## src/rtl/reciprocal_nr_unit.sv

```systemverilog
// Iterative reciprocal: normalises x, then runs Newton-Raphson steps r <- r*(2 - x*r)
// on a single bit-serial shift-add multiplier (N cycles per multiply).
module reciprocal_nr_unit #(
  parameter int N  = 8,
  parameter int SW = $clog2(N)
) (
  input  logic          clock,
  input  logic          reset_n,
  input  logic          start,
  input  logic [N-1:0]  x,
  input  logic [3:0]    niter,
  output logic          busy,
  output logic          done,
  output logic          dz,
  output logic [N-1:0]  r_out,
  output logic [SW-1:0] shift
);

  localparam int BW = $clog2(N);
  localparam logic [N-1:0] ONE = {1'b1, {(N-1){1'b0}}};

  typedef enum logic [2:0] {S_IDLE, S_NORM, S_MUL1, S_MUL2, S_DONE} state_t;

  state_t         r_state, w_state_nxt;
  logic [N-1:0]   r_x, r_xn, r_r, r_mcand;
  logic [3:0]     r_iter;
  logic [SW-1:0]  r_sh;
  logic [BW-1:0]  r_bit;
  logic [2*N-1:0] r_prod;

  logic [SW-1:0]  w_lzc;
  logic [N-1:0]   w_xn, w_e, w_r_upd;
  logic [N:0]     w_sum;
  logic [2*N-1:0] w_prod_nxt;
  logic [3:0]     w_iter_dec;
  logic           w_mul_last;

  always_comb begin
    w_lzc = '0;
    for (int i = 0; i < N; i++)
      if (r_x[i]) w_lzc = SW'(N - 1 - i);
  end

  assign w_xn = r_x << w_lzc;

  // One shift-add step: low half holds the remaining multiplier bits, high half accumulates.
  assign w_sum      = {1'b0, r_prod[2*N-1:N]} + (r_prod[0] ? {1'b0, r_mcand} : '0);
  assign w_prod_nxt = {w_sum, r_prod[N-1:1]};
  assign w_mul_last = (r_bit == BW'(N - 1));
  assign w_e        = -w_prod_nxt[2*N-1:N];
  assign w_r_upd    = w_prod_nxt[2*N-1] ? '1 : w_prod_nxt[2*N-2:N-1];
  assign w_iter_dec = r_iter - 4'd1;

  always_ff @(posedge clock or negedge reset_n) begin
    if (!reset_n) r_state <= S_IDLE;
    else          r_state <= w_state_nxt;
  end

  always_comb begin
    w_state_nxt = r_state;
    busy        = 1'b0;
    done        = 1'b0;
    case (r_state)
      S_IDLE: if (start) w_state_nxt = S_NORM;
      S_NORM: begin
        busy        = 1'b1;
        w_state_nxt = (r_x == '0 || r_iter == '0) ? S_DONE : S_MUL1;
      end
      S_MUL1: begin
        busy = 1'b1;
        if (w_mul_last) w_state_nxt = S_MUL2;
      end
      S_MUL2: begin
        busy = 1'b1;
        if (w_mul_last) w_state_nxt = (w_iter_dec != '0) ? S_MUL1 : S_DONE;
      end
      S_DONE: begin
        done        = 1'b1;
        w_state_nxt = S_IDLE;
      end
      default: w_state_nxt = S_IDLE;
    endcase
  end

  always_ff @(posedge clock or negedge reset_n) begin
    if (!reset_n) begin
      r_x     <= '0;
      r_xn    <= '0;
      r_r     <= '0;
      r_mcand <= '0;
      r_iter  <= '0;
      r_sh    <= '0;
      r_bit   <= '0;
      r_prod  <= '0;
      dz      <= 1'b0;
      r_out   <= '0;
      shift   <= '0;
    end else begin
      case (r_state)
        S_IDLE: begin
          if (start) begin
            r_x    <= x;
            r_iter <= niter;
          end
        end
        S_NORM: begin
          r_xn    <= w_xn;
          r_sh    <= w_lzc;
          r_r     <= ONE;
          r_bit   <= '0;
          r_prod  <= {{N{1'b0}}, ONE};
          r_mcand <= w_xn;
          if (r_x == '0) begin
            dz    <= 1'b1;
            r_out <= '1;
            shift <= '0;
          end else if (r_iter == '0) begin
            dz    <= 1'b0;
            r_out <= ONE;
            shift <= w_lzc;
          end
        end
        S_MUL1: begin
          if (w_mul_last) begin
            // p = xn*r complete; reload multiplier with e = 2 - t, multiplicand with r
            r_bit   <= '0;
            r_prod  <= {{N{1'b0}}, w_e};
            r_mcand <= r_r;
          end else begin
            r_bit  <= r_bit + BW'(1);
            r_prod <= w_prod_nxt;
          end
        end
        S_MUL2: begin
          if (w_mul_last) begin
            r_bit   <= '0;
            r_r     <= w_r_upd;
            r_iter  <= w_iter_dec;
            r_prod  <= {{N{1'b0}}, w_r_upd};
            r_mcand <= r_xn;
            if (w_iter_dec == '0) begin
              dz    <= 1'b0;
              r_out <= w_r_upd;
              shift <= r_sh;
            end
          end else begin
            r_bit  <= r_bit + BW'(1);
            r_prod <= w_prod_nxt;
          end
        end
        default: ;
      endcase
    end
  end

endmodule

```

## config.mk

```make
export PLATFORM = asap7
export DESIGN_NAME = reciprocal_nr_unit
export DESIGN_NICKNAME = d
export VERILOG_FILES = /design/src/rtl/reciprocal_nr_unit.sv
export SDC_FILE = /design/constraint.sdc
export NUM_CORES = 1
export LEC_CHECK = 0
export BUFFER_PORTS_ARGS = -buffer_cell BUFx2_ASAP7_75t_R
export CAP_MARGIN = 20
export CORE_MARGIN = 1
export CORE_UTILIZATION = 30
export CORNER = BC
export CTS_CLUSTER_DIAMETER = 20
export CTS_CLUSTER_SIZE = 14
export DETAILED_ROUTE_END_ITERATION = 10
export GPL_TIMING_DRIVEN = 0
export HOLD_SLACK_MARGIN = 10.0
export PLACE_DENSITY = 0.46
export SYNTH_ARGS = -nofsm -noshare
export SYNTH_HDL_FRONTEND = slang
export SYNTH_SLANG_ARGS = --single-unit
```

## constraint.sdc

```tcl
# times in ps, capacitances in fF
create_clock -name clock -period 406 [get_ports clock]
set_input_delay 81.2 -clock clock [delete_from_list [all_inputs] [get_ports clock]]
set_output_delay 81.2 -clock clock [all_outputs]
set_load 2 [all_outputs]
```

==> metrics.log <==
INFO  metric status = complete, no violations
INFO  metric layout_common_cells = 73 x DFFASRHQNx1, 73 x TIEHIx1, 59 x BUFx2
INFO  metric synthArstFlopShare = 100%
INFO  metric design.portCount = 29
INFO  metric floorplan.rows = 55
INFO  metric clock_path_buffers = 2
INFO  metric cts_root_buffer = BUFx4
INFO  metric worst_slew_margin_rel = between 60% and 70%
INFO  metric first_iter_violations = 83
INFO  metric start_util = 30.3%
INFO  metric timing.critical_path.from_type = flip-flop
INFO  metric drt-m2-wl = roughly 650 um
INFO  metric post_route_cells_drive_above_1_share = 32.8%
INFO  metric post-route-drc-count = 0
INFO  metric synth-seq-cells = between 70 and 80
INFO  metric worst_clock_skew = ~2.9 ps
INFO  metric crit_fanout = 7
INFO  metric core_area = about 220 um^2
INFO  metric yosysUniqueCellTypes = between 40 and 50
INFO  metric clkLatencyLatePin = approximately 48 ps
INFO  metric hold_depth = 1
INFO  metric tightestPinTransition = approximately 110 ps
INFO  metric leakagePower = 46.9 nW
INFO  metric rsz0062_at_grt = no
INFO  metric max-cap-violations = 0
INFO  metric postLayoutSetupSlackWorst = 20.1 ps
INFO  metric dr.max_layer_used = M5
INFO  metric postCtsSetupBuffers = 0
INFO  metric tritoncts_clock_tree = built
INFO  metric worst_ep_required_time = around 440 ps
INFO  metric grtUsageTotal = ~6.7%
INFO  metric grt_first_pass_wirelength = between 2000 and 2500 um
INFO  metric period_needed = just under 400 ps
INFO  metric n_antenna_cell = 0
INFO  metric endpoint_kind = flip-flop
INFO  metric synthFlopType = DFFASRHQNx1
INFO  metric count_of_final_hold_check_violations = 0
INFO  metric floorplan.die.width = 17.0 um
INFO  metric reg2reg_depth = 12
INFO  metric num_clock_sinks = 73
INFO  metric postRouteAntennaNets = 0
INFO  metric cts_hold_buf = 0
INFO  metric grt_pass1_vias = about 4,400
INFO  metric peakVddDrop = between 1500 and 2000 uV
INFO  metric finalCritPeriodShare = between 90% and 100%
INFO  metric detail_placement_hpwl = about 1200 um
INFO  metric first_pass_iters = 3
INFO  metric setup_viol = 0
INFO  metric route.final.wire_length = about 1500 um
INFO  metric post-place-ws = 23.6 ps
INFO  metric layout.nets = just under 600
INFO  metric vias_per_cell = 6.94
INFO  metric ys_seq_area_share = roughly two fifths
INFO  metric post_cts_resize_count = 0
INFO  metric cp_data_arrival_time = between 400 and 500 ps
INFO  metric fmax = 2590 MHz
INFO  metric cts.reportedPaths.clkPinSlew = 19 ps
INFO  metric area_of_the_mapped_netlist = 67.1 um^2
INFO  metric placedCellCount = 676
INFO  metric gp_congestion = around 0.56
INFO  metric grt_remaining_overflow = 0
INFO  metric route.vias.total = between 4,000 and 5,000
INFO  metric m3_length = 799 um
INFO  metric worst-setup-path-type = reg2reg
INFO  metric yosys_warnings = 1
INFO  metric synthCells = 464
INFO  metric area_delta_synth_final = 16.4%
INFO  metric cts-htree-levels = 3
INFO  metric hold_class = reg2reg
INFO  metric route.detailed.wl_per_inst = 2.23 um
INFO  metric final-instance-count-excl-fill = 692
INFO  metric power.density = between 5000 and 6000 nW/um^2
INFO  metric chipHeight = between 15 and 20 um
INFO  metric pins_over_their_slew_limit = 0
INFO  metric route.m4.wl = between 60 and 70 um
INFO  metric avgSynthCellArea = 0.145 um^2
INFO  metric die_area = 288 um^2
INFO  metric largest_net_degree_at_the_start_of_global_routing = 33
INFO  metric place.port_buffers = 28
INFO  metric tritoncts_buffers = 9
INFO  metric timing.setup.tns = 0 ps
[per-layer routing]
layer / up-vias / GRT usage [%]
M3: 145 / 13.9
M6: 0 / 0
M5: 0 / 1.61
M4: 29 / 1.55
M2: 2844 / 15.6
M7: - / 0
M1: 1785 / -
[kinds of logic (layout without fill, tap and decap cells)]
| logic type | count (synthesis) | after routing | synth area share (%) |
|---|---|---|---|
| simple gates | 124 | 124 | 17.1 |
| flops | 73 | 73 | 41.2 |
| fa+ha+maj | 3 | 3 | 0.804 |
| compound gates | 177 | 177 | 31.2 |
| other cells | 1 | 73 | 0.0652 |
| xor+xnor | 12 | 12 | 2.93 |
| buf+inv | 74 | 120 | 6.69 |
[synthesized netlist by cell type, types with 2 or more instances]
master / count / share of area [%]
OAI22x1: 12 / 2.6
AND2x2: 13 / 1.7
XNOR2x1: 3 / 0.78
AND3x1: 11 / 1.4
NOR2x1: 26 / 3.4
OA211x2: 27 / 4.7
OAI21x1: 17 / 3.0
NAND2x1: 21 / 2.7
AOI21x1: 27 / 4.7
AOI211x1: 2 / 0.52
AND4x1: 5 / 0.76
OA31x2: 2 / 0.65
INVx1: 36 / 2.3
OA21x2: 20 / 3.0
AO21x1: 39 / 5.1
OA22x2: 6 / 1.3
OR2x2: 18 / 2.3
FAx1: 2 / 0.61
OA222x2: 2 / 0.52
DFFASRHQNx1: 73 / 41
BUFx2: 31 / 3.4
AO221x1: 9 / 2.0
OR3x1: 18 / 2.3
OR4x1: 2 / 0.30
XNOR2x2: 8 / 1.9
AOI22x1: 8 / 1.7
BUFx3: 5 / 0.65
NOR3x1: 3 / 0.72
[critical path, stage by stage, from the launching register on]
cell and delay, ps:
DFFASRHQNx1 60, OA211x2 38, AO221x1 22, AO21x2 22, OR2x2 18, MAJx2 20
OAI21x1 11, FAx1 85, AND3x1 31, AO21x1 18, OA21x2 17, AOI21x1 9
AO31x2 19
[report_power, final]
| group | internal (W) | total, W | switching [W] |
|---|---|---|---|
| registers | 0.000184 | 0.000184 | 0 |
| logic | 0.00000500 | 0.0000185 | 0.0000134 |
| clock network | 0.000104 | 0.000214 | 0.000109 |
[final timing paths]
check / slack (ps) / from / to
worst max-delay path: 20 / r_prod[11] / r_prod[7]
worst min-delay path: 38 / r_xn[0] / r_xn[0]
worst max register to register: 20 / r_prod[11] / r_prod[7]
worst min register to register: 38 / r_xn[0] / r_xn[0]
max in group asynchronous: 306 / reset_n / r_sh[1]
min in group asynchronous: 39 / reset_n / r_prod[11]
[layout make-up]
type | count | area [um^2]
timing repair buffer | 30 | 2.68
fill | 1124 | 143
tap | 110 | 3.21
inverter | 37 | 1.65
sequential | 73 | 27.7
tie | 73 | 3.19
clock buffer | 12 | 1.56
clock inverter | 4 | 0.394
multi-input combinational | 316 | 34.9
buffer | 37 | 2.84
[flip-flops by register name (all words and copies together), names as in the netlist]
| signal | flops |
|---|---|
| dz | 1 |
| r_bit | 3 |
| r_iter | 4 |
| r_mcand | 8 |
| r_out | 8 |
| r_prod | 16 |
| r_r | 8 |
| r_sh | 3 |
| r_state | 3 |
| r_x | 8 |
| r_xn | 8 |
| shift | 3 |
[metrics by stage]
step	utilization, %	cell area [um^2]	power (W)	hold slack (ps)
2_1_floorplan	-	70.3	0.000197	36.2
3_3_place_gp	34.1	75.5	0.000206	38.1
3_5_place_dp	34.4	76.2	0.000209	38.2
4_1_cts	35.3	78.1	0.000422	38.4
5_1_grt	35.3	78.1	0.000431	35.7
6_report	35.3	78.1	0.000417	37.9
(Power assumes the default switching activity.)
